==> config.mk <==
export PLATFORM = asap7
export DESIGN_NAME = fifo_uart_tx
export DESIGN_NICKNAME = d
export VERILOG_FILES = /design/src/rtl/uart_pkg.sv /design/src/rtl/uart_baud_gen.sv /design/src/rtl/fifo_uart_tx.sv
export SDC_FILE = /design/constraint.sdc
export NUM_CORES = 1
export LEC_CHECK = 0
export ABC_CLOCK_PERIOD_IN_PS = 299
export BUFFER_PORTS_ARGS = -buffer_cell BUFx2_ASAP7_75t_R
export CAP_MARGIN = 15
export CELL_PAD_IN_SITES_DETAIL_PLACEMENT = 2
export CELL_PAD_IN_SITES_GLOBAL_PLACEMENT = 2
export CORE_AREA = 1 1 8.9 9.1
export CORNER = TC
export CTS_CLUSTER_SIZE = 25
export DETAILED_ROUTE_END_ITERATION = 7
export DIE_AREA = 0 0 9.9 10.1
export MAX_ROUTING_LAYER = M5
export PLACE_DENSITY_LB_ADDON = 0.05
export SLEW_MARGIN = 40
export SYNTH_ARGS = -nofsm -noshare
export SYNTH_HDL_FRONTEND = slang
export SYNTH_SLANG_ARGS = --single-unit
export TNS_END_PERCENT = 100
==> constraint.sdc <==
# times in ps, capacitances in fF
create_clock -name clock -period 299 [get_ports clock]
set_input_delay 29.9 -clock clock [delete_from_list [all_inputs] [get_ports clock]]
set_output_delay 29.9 -clock clock [all_outputs]
set_load 1 [all_outputs]
==> src/rtl/uart_pkg.sv <==
// Shared UART definitions: frame states, bit-period helper and line idle level.
package uart_pkg;

    typedef enum logic [2:0] {
        ST_IDLE   = 3'd0,
        ST_START  = 3'd1,
        ST_DATA   = 3'd2,
        ST_PARITY = 3'd3,
        ST_STOP   = 3'd4
    } uart_state_e;

    localparam logic UART_IDLE = 1'b1;

    // Clock cycles per bit, rounded to nearest.
    function automatic int unsigned uart_div(input int unsigned clk_freq,
                                             input int unsigned baud);
        return (clk_freq + baud / 2) / baud;
    endfunction

endpackage

==> src/rtl/uart_baud_gen.sv <==
// Bit-period counter: one-cycle registered tick every DIV cycles, synchronous clear.
module uart_baud_gen #(
    parameter int unsigned DIV = 10
) (
    input  logic clock,
    input  logic reset,
    input  logic clear,
    output logic tick
);

    localparam int unsigned   CW   = (DIV > 1) ? $clog2(DIV) : 1;
    localparam logic [CW-1:0] LAST = CW'(DIV - 1);

    logic [CW-1:0] cnt_q, cnt_d;
    logic          tick_q;

    always_comb begin
        cnt_d = cnt_q + CW'(1);
        if (clear || (cnt_q == LAST)) begin
            cnt_d = '0;
        end
    end

    // Tick is registered so it is high exactly while the count sits at DIV-1.
    always_ff @(posedge clock) begin
        if (reset) begin
            cnt_q  <= '0;
            tick_q <= 1'b0;
        end else begin
            cnt_q  <= cnt_d;
            tick_q <= (cnt_d == LAST);
        end
    end

    assign tick = tick_q;

endmodule

==> src/rtl/fifo_uart_tx.sv <==
// Drains a byte FIFO into 8N1 UART frames; define FIFO_UART_TX_PARITY_EN for 8E1.
module fifo_uart_tx
    import uart_pkg::*;
#(
    parameter int unsigned CLK_FREQ   = 27_000_000,
    parameter int unsigned BAUD       = 115200,
    parameter int unsigned DATA_WIDTH = 8
) (
    input  logic                  clock,
    input  logic                  reset,
    input  logic                  fifo_empty,
    input  logic [DATA_WIDTH-1:0] fifo_data,
    output logic                  fifo_read_en,
    output logic                  tx,
    output logic                  busy
);

    localparam int unsigned   DIV      = uart_div(CLK_FREQ, BAUD);
    localparam int unsigned   IW       = (DATA_WIDTH > 1) ? $clog2(DATA_WIDTH) : 1;
    localparam logic [IW-1:0] LAST_BIT = IW'(DATA_WIDTH - 1);

    if (DIV < 2) begin : g_div_check
        $error("fifo_uart_tx: bit period DIV=%0d is below 2", DIV);
    end

    uart_state_e           state_q, state_d;
    logic [DATA_WIDTH-1:0] shift_q, shift_d;
    logic [IW-1:0]         idx_q, idx_d, idx_inc;
    logic                  tx_q, tx_d;
    logic                  rd_q, rd_d;
    logic                  busy_q, busy_d;
    logic                  baud_clear;
    logic                  tick;

    // Counter is held cleared in IDLE so every frame starts on a fresh bit period.
    assign baud_clear = (state_q == ST_IDLE);

    uart_baud_gen #(
        .DIV (DIV)
    ) u_baud (
        .clock (clock),
        .reset (reset),
        .clear (baud_clear),
        .tick  (tick)
    );

    assign idx_inc = idx_q + IW'(1);

    always_comb begin
        state_d = state_q;
        shift_d = shift_q;
        idx_d   = idx_q;
        tx_d    = tx_q;
        rd_d    = 1'b0;
        case (state_q)
            ST_IDLE: begin
                tx_d = UART_IDLE;
                // Data latched on the same edge that raises read_en, before the FIFO advances.
                if (!fifo_empty) begin
                    shift_d = fifo_data;
                    rd_d    = 1'b1;
                    tx_d    = 1'b0;
                    state_d = ST_START;
                end
            end
            ST_START: begin
                if (tick) begin
                    idx_d   = '0;
                    tx_d    = shift_q[0];
                    state_d = ST_DATA;
                end
            end
            ST_DATA: begin
                if (tick) begin
                    if (idx_q == LAST_BIT) begin
`ifdef FIFO_UART_TX_PARITY_EN
                        tx_d    = ^shift_q;
                        state_d = ST_PARITY;
`else
                        tx_d    = UART_IDLE;
                        state_d = ST_STOP;
`endif
                    end else begin
                        idx_d = idx_inc;
                        tx_d  = shift_q[idx_inc];
                    end
                end
            end
`ifdef FIFO_UART_TX_PARITY_EN
            ST_PARITY: begin
                if (tick) begin
                    tx_d    = UART_IDLE;
                    state_d = ST_STOP;
                end
            end
`endif
            ST_STOP: begin
                if (tick) begin
                    tx_d    = UART_IDLE;
                    state_d = ST_IDLE;
                end
            end
            default: begin
                tx_d    = UART_IDLE;
                state_d = ST_IDLE;
            end
        endcase
        busy_d = (state_d != ST_IDLE);
    end

    always_ff @(posedge clock) begin
        if (reset) begin
            state_q <= ST_IDLE;
            shift_q <= '0;
            idx_q   <= '0;
            tx_q    <= UART_IDLE;
            rd_q    <= 1'b0;
            busy_q  <= 1'b0;
        end else begin
            state_q <= state_d;
            shift_q <= shift_d;
            idx_q   <= idx_d;
            tx_q    <= tx_d;
            rd_q    <= rd_d;
            busy_q  <= busy_d;
        end
    end

    assign fifo_read_en = rd_q;
    assign tx           = tx_q;
    assign busy         = busy_q;

endmodule

After elaboration in Yosys (flattened, before gate mapping). Index checks and enable logic that the tools add are counted.

Logic and storage cells: 51. Register bits after elaboration: 26. Output and inout port bits: 3.

Equality and inequality tests: 10. Reduce and logical (&&, ||, !) cells: 8. Multiplexer cells: 20. Bitwise gates (word level): 2. Add/sub/neg operators: 2. Order comparisons: 1.

Operators by type and width (count): 3-bit 2-to-1 mux (8); 8-bit == test, second input constant (2); 3-bit case mux with 4 select lines (1); 8-bit by 1-bit adder with 8-bit output, second input constant (1); 8-bit 2-to-1 mux (1); 1-bit 2-to-1 mux (7); 3-bit == test, second input constant (2); 2-bit by 1-bit inequality test with 1-bit output, second input constant (3); 3-bit case mux with 2 select lines (1); 3-bit by 4-bit less-than comparator with 1-bit output, second input constant (1); 1-bit case mux with 4 select lines (1); 4-bit AND reduction (1); 3-bit by 1-bit adder with 3-bit output, second input constant (1); 1-bit binary-select mux with 3-bit select (1); 3-bit by 1-bit == test with 1-bit output, second input constant (1); 3-bit by 2-bit == test with 1-bit output, second input constant (1); 3-bit logical NOT (1); 3-bit AND reduction (1); 3-bit nonzero test (1); 2-bit inequality test, second input constant (1); 1-bit inverter (2); 2-bit AND reduction (1); 2-bit nonzero test (1); 2-bit OR reduction (1); 1-bit logical OR (1).

Depth between registers and ports, before layout. Gate-level depths: netlist (run 1).

Depth in word-level cells: 6. Depth in mapped cells: 6. Gate-level depth less buffers: 5.

Cells and area by module. From an unflattened synthesis (run 1), not the netlist that was laid out.

Cells, all modules: 140. Area, all modules: 18.458 um2.

By module, submodules not included: fifo_uart_tx (instances 1, area an instance 12.991 um2, cells an instance 101); uart_baud_gen (instances 1, area an instance 5.468 um2, cells an instance 39).

Least setup slack after synthesis (run 1). No wires, ideal clock.

Path type: flip-flop to flip-flop. Start point: register u_baud.cnt_q[0]. End point: register u_baud.cnt_q[7]. Data arrival time: 230.5 ps. Stages on the path, launching flop included: 7. Path slack: 52.0 ps. Buffers on the path: 1. Path through: DFFHQNx1 BUFx6f OR4x1 OR2x2 OR3x1 XOR2x2 AND2x4.

Longest elaborated chain between the ends: 3. Elaborated cells between the ends (all ways): 4. Classes of those cells: add/sub (1); eq/ne (1); mux (1); reduce/logical (1).

Ends and longest elaborated chain: start: declaration (line uart_baud_gen.sv:14) `logic [CW-1:0] cnt_q, cnt_d;`; start signal: assignment (line uart_baud_gen.sv:30) `cnt_q <= cnt_d;`; parallel branches: the longest is 2 deep, another holds 8-bit by 1-bit adder with 8-bit output; 8-bit 2-to-1 mux * (line uart_baud_gen.sv:19) `if (clear || (cnt_q == LAST)) begin`.

Every way passes the cells marked *. A chain may end at the register's enable or synchronous reset.

Worst setup path in the final report (run 1).
Start point: register u_baud.cnt_q[1]. End point: register u_baud.cnt_q[7].

Same word-level chain as after synthesis.

==> flow_metrics.tcl, run 1 <==
set metrics [dict create \
    synth_area_leaders "DFFHQNx1 (42%), OA211x2 (7.2%), NAND2x1 (6.4%)" \
    drv_slew 0 \
    core_area_um2 61.3 \
    diodes 0 \
    cts_resized 0 \
    setup_viol 0 \
    die_h_um 10.1 \
    die-area_um2 100 \
    postLayoutCellArea_um2 21.0 \
    cts_tree "done" \
    synth.yosys.warnings 1 \
    grt_pass1_vias 1175 \
    first_pass_iters 2 \
    power_density_nw_per_um2 8580 \
    htree_levels 1 \
    fmax_mhz 3910 \
    min_period_over_period_pct 85.5 \
    detail-route-antenna-nets 0 \
    viasPerCell 5.54 \
    crit_fanout 5 \
    path_class "flip-flop to flip-flop" \
    syn-num-nets 148 \
    yosysTopAreaCell "DFFHQNx1" \
    multi_input_area_um2 9.04 \
    relSlewSlack_pct 71.9 \
    routabilityCongestion 0.542 \
    worstSetupStartpointType "flip-flop" \
    preCtsSetupSlack_ps 44.0 \
    synth-main-ff-cell "DFFHQNx1" \
    remaining_drc_errors 0 \
    die_x_um 9.90 \
    io_pins 14 \
    synth_common_cells "DFFHQNx1 (26), INVx1 (13), NAND2x1 (13)" \
    grt_usage_pct 5.78 \
    clk_latency_ps 52 \
    m4_length_um 8 \
    numCtsBuffers 3 \
    hold_class "primary input to flip-flop" \
    fin_ws_ps 43.4 \
    wl_per_cell_um 1.55 \
    skew_ps 4.90 \
    cts_sinks 26 \
    routed_wl_um 334 \
    grt_pass1_wl_um 560 \
    start_util_pct 29.1 \
    cts.path.max_buffers 2 \
    ys_seq_area_share_pct 42.4 \
    wl_m3_um 157 \
    fin_tns_setup_ps 0 \
    end_kind "flip-flop" \
    clkSlewWorstSetupHoldPaths_ps 47 \
    syn_inst 137 \
    synth_cell_types 22 \
    max-cap-violations 0 \
    ys_ff_latch 26 \
    seq_area_um2 7.58 \
    clockRootBuffer "BUFx2" \
    vias 1196 \
    drive_gt1_share_pct 38.0 \
    yosysMostFrequentCell "DFFHQNx1" \
    syn_area_um2 17.9 \
    fillers 358 \
    ys_async_sr_fraction_pct 0 \
    io_buffers 13 \
    rsz0062_at_grt "false" \
    layout.nets 170 \
    synth_top_area_share_pct 42.4 \
    wl_m2_um 162 \
    outcome "finished clean" \
    final_hold_viol_count 0 \
    worstMarginPinSlew_ps 89.8 \
    crit_arrival_ps 302 \
    drt_iter0_drc 23 \
    total_power_w 0.000180 \
    place_area_um2 20.1 \
    syn_to_final_growth_pct 17.8 \
    ir_drop_uv 1400 \
    grt_max_degree 16 \
    rows 29 \
    grt.overflow.total 0 \
    cp.required_ps 345 \
    period_needed_ps 256 \
    p_leak_nw 17.4 \
    syn_area_per_cell_um2 0.130 \
    hpwl_um 260 \
]
per-layer routing:
| metal | GRT usage [%] | share of wire [%] | up-vias |
|---|---|---|---|
| M7 | - | 0 | - |
| M5 | 1.29 | 2.1 | 0 |
| M1 | - | - | 507 |
| M6 | - | 0 | 0 |
| M4 | 1.14 | 2.4 | 10 |
| M2 | 10.4 | 49 | 652 |
| M3 | 8.68 | 47 | 27 |
worst paths after layout:
kind	to	slack, ps	start	cells after the start
worst min register to register	u_baud.cnt_q[6]	69	u_baud.cnt_q[6]	2
worst max-delay path	u_baud.cnt_q[7]	43	u_baud.cnt_q[1]	5
worst min-delay path	state_q[2]	9	reset	3
worst max register to register	u_baud.cnt_q[7]	43	u_baud.cnt_q[1]	5
layout by cell type, fill, tap and decap left out:
master    netlist  final
AND3x1          9      9
OA21x2          5      5
DFFHQNx1       26     26
AND5x1          2      2
INVx3           0      1
AND2x2          6      6
OA211x2        11     11
OAI21x1         3      3
AO21x1          8      8
AOI221x1        1      1
NAND2x1        13     13
BUFx3           1      3
OR3x1           7      7
XOR2x2          4      4
OR2x2           4      4
AND2x4          1      1
BUFx2           6     25
AOI21x1         3      3
NOR2x1          8      8
INVx1          13     13
OR4x1           3      3
AND4x1          2      2
critical path: stages (launching register included):
cell and delay (ps):
DFFHQNx1 75, OR4x1 51, OR2x2 33, OR3x1 35, XOR2x2 36, AND2x4 18
cells by family after synthesis:
logic type             share of synthesized area [%]
AO/OA/AOI/OAI                                   19.0
XOR/XNOR                                        3.59
buffers and inverters                           6.94
flip-flops                                      42.4
AND/OR/NAND/NOR                                 28.0
state kept, by name, indices dropped and copies added (netlist names):
name / count
u_baud.tick: 1
state_q: 3
tx: 1
fifo_read_en: 1
u_baud.cnt_q: 8
busy: 1
shift_q: 8
idx_q: 3
report_power, final:
group / switching (W) / internal [W]
clock network: 0.0000331 / 0.0000120
registers: 0.00000302 / 0.000107
logic: 0.0000111 / 0.0000139
total: 0.0000472 / 0.000133
metrics by stage:
step	hold WS, ps	util (%)	std cells
after global placement	57.7	32.8	203
after detailed placement	57.9	32.8	203
after global routing	6.87	34.3	216
after floorplan	49.3	-	137
final	8.93	34.3	216
after CTS	0.430	33.4	208
final cells by class:
| type | instances | share of cell area (%) |
|---|---|---|
| Multi-Input combinational cell | 90 | 43.0 |
| Sequential cell | 26 | 36.0 |
| Timing Repair Buffer | 25 | 8.87 |
| Tap cell | 58 | 8.04 |
| Inverter | 13 | 2.70 |
| Clock buffer | 3 | 1.04 |
| Clock inverter | 1 | 0.347 |
what timing repair did:
action                                 in CTS  in global routing
endpoints found under the hold margin       4                  8
hold buffers                                1                  8
setup buffers                               0                  0
Power figures use the tool's default switching activity.
==> inputs of run 2 (changes only) <==
--- a/config.mk
+++ b/config.mk
@@ -6,15 +6,15 @@
 export NUM_CORES = 1
 export LEC_CHECK = 0
 export ABC_CLOCK_PERIOD_IN_PS = 299
-export BUFFER_PORTS_ARGS = -buffer_cell BUFx2_ASAP7_75t_R
 export CAP_MARGIN = 15
 export CELL_PAD_IN_SITES_DETAIL_PLACEMENT = 2
 export CELL_PAD_IN_SITES_GLOBAL_PLACEMENT = 2
-export CORE_AREA = 1 1 8.9 9.1
+export CORE_AREA = 1 1 8.1 10
 export CORNER = TC
 export CTS_CLUSTER_SIZE = 25
 export DETAILED_ROUTE_END_ITERATION = 7
-export DIE_AREA = 0 0 9.9 10.1
+export DIE_AREA = 0 0 9.1 11
+export DONT_BUFFER_PORTS = 1
 export MAX_ROUTING_LAYER = M5
 export PLACE_DENSITY_LB_ADDON = 0.05
 export SLEW_MARGIN = 40
==> run 2 against run 1 <==
Against the previous run:
- largest cell class unchanged
- register-to-register slack got worse by 6 ps
- wire length is 6.3% higher
- final area decreased by 2.9%
- hold slack got worse by 8.6 ps
- clock power rose by 6.7%
- cell count decreased by 1.9%
- fmax fell by 2.4%
- utilization shrank 1.9 points
- setup slack got worse by 6.3 ps
- total power is essentially flat
- sequential share of layout area rose by 1.1 points
- clock-buffer cell count increased by 1
==> flow_metrics.tcl, run 2 (same netlist as run 1, synthesis figures left out) <==
set metrics [dict create \
    cts_resized 0 \
    final_cell_mix "DFFHQNx1 (26), BUFx2 (14), INVx1 (13), NAND2x1 (13), OA211x2 (11)" \
    diodes 0 \
    cts_tree "done" \
    routabilityCongestion 0.546 \
    r2r_start "u_baud.cnt_q[1]" \
    worstMarginPinSlew_ps 88.5 \
    syn_to_final_growth_pct 14.4 \
    clkSlewWorstSetupHoldPaths_ps 45 \
    grt_max_degree 18 \
    first_pass_iters 2 \
    rsz0062_at_grt "false" \
    power_density_nw_per_um2 8840 \
    rows 33 \
    remaining_drc_errors 0 \
    grt_pass1_wl_um 591 \
    clk_latency_ps 52 \
    crit_arrival_ps 304 \
    worstReg2RegEnd "u_baud.cnt_q[7]" \
    die_h_um 11 \
    cp.required_ps 341 \
    relSlewSlack_pct 72.4 \
    detail-route-antenna-nets 0 \
    ir_drop_uv 1790 \
    htree_levels 1 \
    slowest_delay_ps 75 \
    numCtsBuffers 3 \
    fin_util_pct 32.4 \
    path_class "flip-flop to flip-flop" \
    worstSetupStartpointType "flip-flop" \
    core_area_um2 63.0 \
    start_util_pct 28.3 \
    end_kind "flip-flop" \
    max-cap-violations 0 \
    slowest_stage "DFFHQNx1" \
    drive_gt1_share_pct 32.9 \
    rr_worst_depth 5 \
    die_x_um 9.10 \
    cp-endpoint "u_baud.cnt_q[7]" \
    layout.nets 158 \
    fillers 370 \
    cts_hold_buf 11 \
    outcome "finished clean" \
    viasPerCell 5.31 \
    drv_slew 0 \
    clockRootBuffer "BUFx2" \
    final_common_cell "DFFHQNx1" \
    crit_fanout 5 \
    fmax_mhz 3820 \
    fin_ws_ps 37.1 \
    cts.path.max_buffers 2 \
    preCtsSetupSlack_ps 44.5 \
    hpwl_um 266 \
    cts_sinks 26 \
    fin_tns_setup_ps 0 \
    io_pins 14 \
    skew_ps 5.10 \
    cts_setup_buffers 0 \
    setup_viol 0 \
    io_buffers 0 \
    critPathLaunch "u_baud.cnt_q[1]" \
    final_hold_viol_count 0 \
    grt_usage_pct 6.22 \
    wl_per_cell_um 1.67 \
    die-area_um2 100 \
    drt_iter0_drc 27 \
    min_period_over_period_pct 87.6 \
    routed_wl_um 355 \
    regToRegSetupSlack_ps 37 \
    period_needed_ps 262 \
    timing.hold.ws_ps 0.309 \
    p_leak_nw 16.5 \
    hold_class "primary input to flip-flop" \
    grt.overflow.total 0 \
    vias 1126 \
    grt_pass1_vias 1259 \
    crit_path_cell_trace "OR4x1 > OR2x2 > OR3x1 > XOR2x2 > AND2x4" \
    largestRegisters "shift_q x8, u_baud.cnt_q x8" \
]
[run 2: changes by cell type in the layout (fill, tap and decap cells not counted), sizes merged]
cell / previous run / this run
BUF: 28 / 17
INV: 14 / 13
[run 2: where the power goes]
group	switching, W	internal [W]
clock network	0.0000316	0.0000165
registers	0.00000309	0.000107
logic	0.0000102	0.0000118
total	0.0000449	0.000136
[run 2: area by class of cell]
type | count | area, um2 | area share, %
repair buffers | 13 | 0.977 | 4.78
inverters | 13 | 0.569 | 2.78
flip-flops and latches | 26 | 7.58 | 37.1
multi-input cells | 90 | 9.04 | 44.3
clock buffers | 4 | 0.335 | 1.64
well taps | 66 | 1.92 | 9.42
[run 2: worst min path at each step]
stage,from,endpoint,cells after the start
final,fifo_empty,state_q[0],3
after global routing,fifo_data[6],shift_q[6],2
after CTS,fifo_empty,state_q[0],3
after detailed placement,reset,fifo_read_en,1
after global placement,reset,fifo_read_en,1
after floorplan,fifo_data[0],shift_q[0],1
[run 2: critical path: cells and delay by family (launching register included)]
family | cells | cell delay, ps
DFF | 1 | 75
xor gates and xnor gates | 1 | 37
and+or+nand+nor | 4 | 138
[run 2: routing by layer]
metal / track usage, % / vias up / routed length [um]
M7: - / - / 0
M6: - / 0 / 0
M5: 1.59 / 0 / 14
M4: 1.49 / 14 / 13
M3: 11.0 / 22 / 200
M2: 8.82 / 607 / 126
M1: - / 483 / -
[run 2: metrics by stage]
| step | total power, W | cell area [um2] | instances |
|---|---|---|---|
| 2_1_floorplan | 0.000134 | 17.9 | 137 |
| 3_3_place_gp | 0.000135 | 19.3 | 197 |
| 3_5_place_dp | 0.000135 | 19.3 | 197 |
| 4_1_cts | 0.000183 | 20.4 | 212 |
| 5_1_grt | 0.000186 | 20.4 | 212 |
| 6_report | 0.000181 | 20.4 | 212 |
==> inputs of run 3 (changes only) <==
--- a/config.mk
+++ b/config.mk
@@ -9,14 +9,15 @@
 export CAP_MARGIN = 15
 export CELL_PAD_IN_SITES_DETAIL_PLACEMENT = 2
 export CELL_PAD_IN_SITES_GLOBAL_PLACEMENT = 2
-export CORE_AREA = 1 1 8.1 10
+export CORE_AREA = 2 2 9.1 11
 export CORNER = TC
 export CTS_CLUSTER_SIZE = 25
 export DETAILED_ROUTE_END_ITERATION = 7
-export DIE_AREA = 0 0 9.1 11
+export DIE_AREA = 0 0 11.1 13
 export DONT_BUFFER_PORTS = 1
 export MAX_ROUTING_LAYER = M5
 export PLACE_DENSITY_LB_ADDON = 0.05
+export REMOVE_ABC_BUFFERS = 1
 export SLEW_MARGIN = 40
 export SYNTH_ARGS = -nofsm -noshare
 export SYNTH_HDL_FRONTEND = slang
==> run 3 against run 2 <==
Against the previous run:
- critical endpoint unchanged
- cell count is 1.9% higher
- critical path type unchanged
- global-route usage is 2.1 points lower
- utilization is 1.9 points higher
- wire length is 3.1% higher
- sequential share of layout area is 0.68 points lower
- clock power is 0.8% higher
- flip-flop and latch count stayed put
- non-clock buffer count is 6 higher
- hold slack better by 3.4 ps
- sequential power hardly changed
==> flow_metrics.tcl, run 3 (same netlist as run 1, synthesis figures left out) <==
set metrics [dict create \
    m4_length_um 20 \
    cts_resized 0 \
    grt_max_degree 16 \
    worstReg2RegEnd "u_baud.cnt_q[7]" \
    vias 1190 \
    final_cell_mix "DFFHQNx1 (26), BUFx2 (20), INVx1 (13), NAND2x1 (13), OA211x2 (11)" \
    detail-route-antenna-nets 0 \
    setup_viol 0 \
    power_density_nw_per_um2 8750 \
    die_h_um 13 \
    crit_path_cell_trace "OR4x1 > OR2x2 > OR3x1 > XOR2x2 > AND2x4" \
    io_pins 14 \
    worstMarginPinSlew_ps 92.1 \
    cp.required_ps 345 \
    diodes 0 \
    first_pass_iters 4 \
    ir_drop_uv 1690 \
    grt.overflow.total 0 \
    cts_tree "done" \
    routabilityCongestion 0.568 \
    cts_sinks 26 \
    clockRootBuffer "BUFx2" \
    r2r_start "u_baud.cnt_q[1]" \
    p_leak_nw 16.9 \
    hpwl_um 268 \
    grt_usage_pct 4.16 \
    crit_fanout 5 \
    timing.hold.ws_ps 3.67 \
    min_period_over_period_pct 85.5 \
    skew_ps 5.56 \
    routed_wl_um 366 \
    numCtsBuffers 3 \
    final_common_cell "DFFHQNx1" \
    clkSlewWorstSetupHoldPaths_ps 47 \
    path_delay_family "simple AND/OR/NAND/NOR gates" \
    io_buffers 0 \
    fin_tns_setup_ps 0 \
    syn_to_final_growth_pct 16.5 \
    viasPerCell 5.51 \
    cts_hold_buf 11 \
    layout.nets 164 \
    path_class "flip-flop to flip-flop" \
    relSlewSlack_pct 71.2 \
    core_area_um2 60.7 \
    hold_depth 2 \
    drive_gt1_share_pct 35.5 \
    cts.path.max_buffers 2 \
    wl_m2_um 153 \
    die_x_um 11.1 \
    remaining_drc_errors 0 \
    hold_class "primary input to flip-flop" \
    fmax_mhz 3910 \
    grt_pass1_wl_um 585 \
    htree_levels 1 \
    max-cap-violations 0 \
    rsz0062_at_grt "false" \
    cts_setup_buffers 0 \
    drv_slew 0 \
    outcome "finished clean" \
    worstSetupStartpointType "flip-flop" \
    crit_arrival_ps 302 \
    end_kind "flip-flop" \
    total_power_w 0.000182 \
    wl_m3_um 172 \
    start_util_pct 29.4 \
    drt_iter0_drc 31 \
    rows 32 \
    rr_worst_depth 5 \
    slowest_stage "DFFHQNx1" \
    regToRegSetupSlack_ps 43 \
    crit_buf_inv 0 \
    largestRegisters "shift_q x8, u_baud.cnt_q x8" \
    die-area_um2 144 \
    clk_latency_ps 52 \
    hold_start "fifo_data[3]" \
    worstHoldEndpoint "shift_q[3]" \
    slowest_delay_ps 76 \
    period_needed_ps 256 \
    final_hold_viol_count 0 \
    wl_per_cell_um 1.69 \
    fillers 360 \
    grt_pass1_vias 1253 \
]
## run 3: cell type report
type | count | area (um2) | share of cell area, %
tap | 64 | 1.87 | 8.97
multi-input combinational | 90 | 9.04 | 43.4
clock buffer | 4 | 0.335 | 1.61
timing repair buffer | 19 | 1.41 | 6.80
sequential | 26 | 7.58 | 36.4
inverter | 13 | 0.569 | 2.73
## run 3: how the worst max path moves through the flow
stage                         start              end  slack (ps)  depth (start not counted)
global route        u_baud.cnt_q[1]  u_baud.cnt_q[7]          35                          5
global placement    u_baud.cnt_q[1]  u_baud.cnt_q[7]          48                          5
finish              u_baud.cnt_q[1]  u_baud.cnt_q[7]          43                          5
floorplan           u_baud.cnt_q[0]  u_baud.cnt_q[7]          45                          5
detailed placement  u_baud.cnt_q[1]  u_baud.cnt_q[7]          44                          5
CTS                 u_baud.cnt_q[1]  u_baud.cnt_q[7]          44                          5
## run 3: layer usage
metal / share of wire (%) / global-route usage (%)
M2: 42 / 6.44
M3: 47 / 6.29
M4: 5.5 / 1.36
M5: 5.2 / 1.47
M6: 0 / -
M7: 0 / -
## run 3: metrics by stage
| step | setup slack (ps) | utilization (%) | cells | cell area (um2) |
|---|---|---|---|---|
| after floorplan | 45.4 | - | 129 | 17.2 |
| after global routing | 35.5 | 34.3 | 216 | 20.8 |
| after global placement | 48.3 | 31.7 | 195 | 19.2 |
| after CTS | 43.6 | 33.6 | 210 | 20.4 |
| final | 43.4 | 34.3 | 216 | 20.8 |
| after detailed placement | 44.1 | 31.7 | 195 | 19.2 |
## run 3: where the power goes
part           switching [W]  internal, W  total [W]
Combinational      0.0000105    0.0000126  0.0000231
Sequential        0.00000306     0.000107   0.000110
Clock              0.0000319    0.0000165  0.0000485
## run 3: worst reg2reg max path, stage delays in order (launching register included)
cell,delay (ps)
DFFHQNx1,76
OR4x1,51
OR2x2,33
OR3x1,35
XOR2x2,36
AND2x4,18
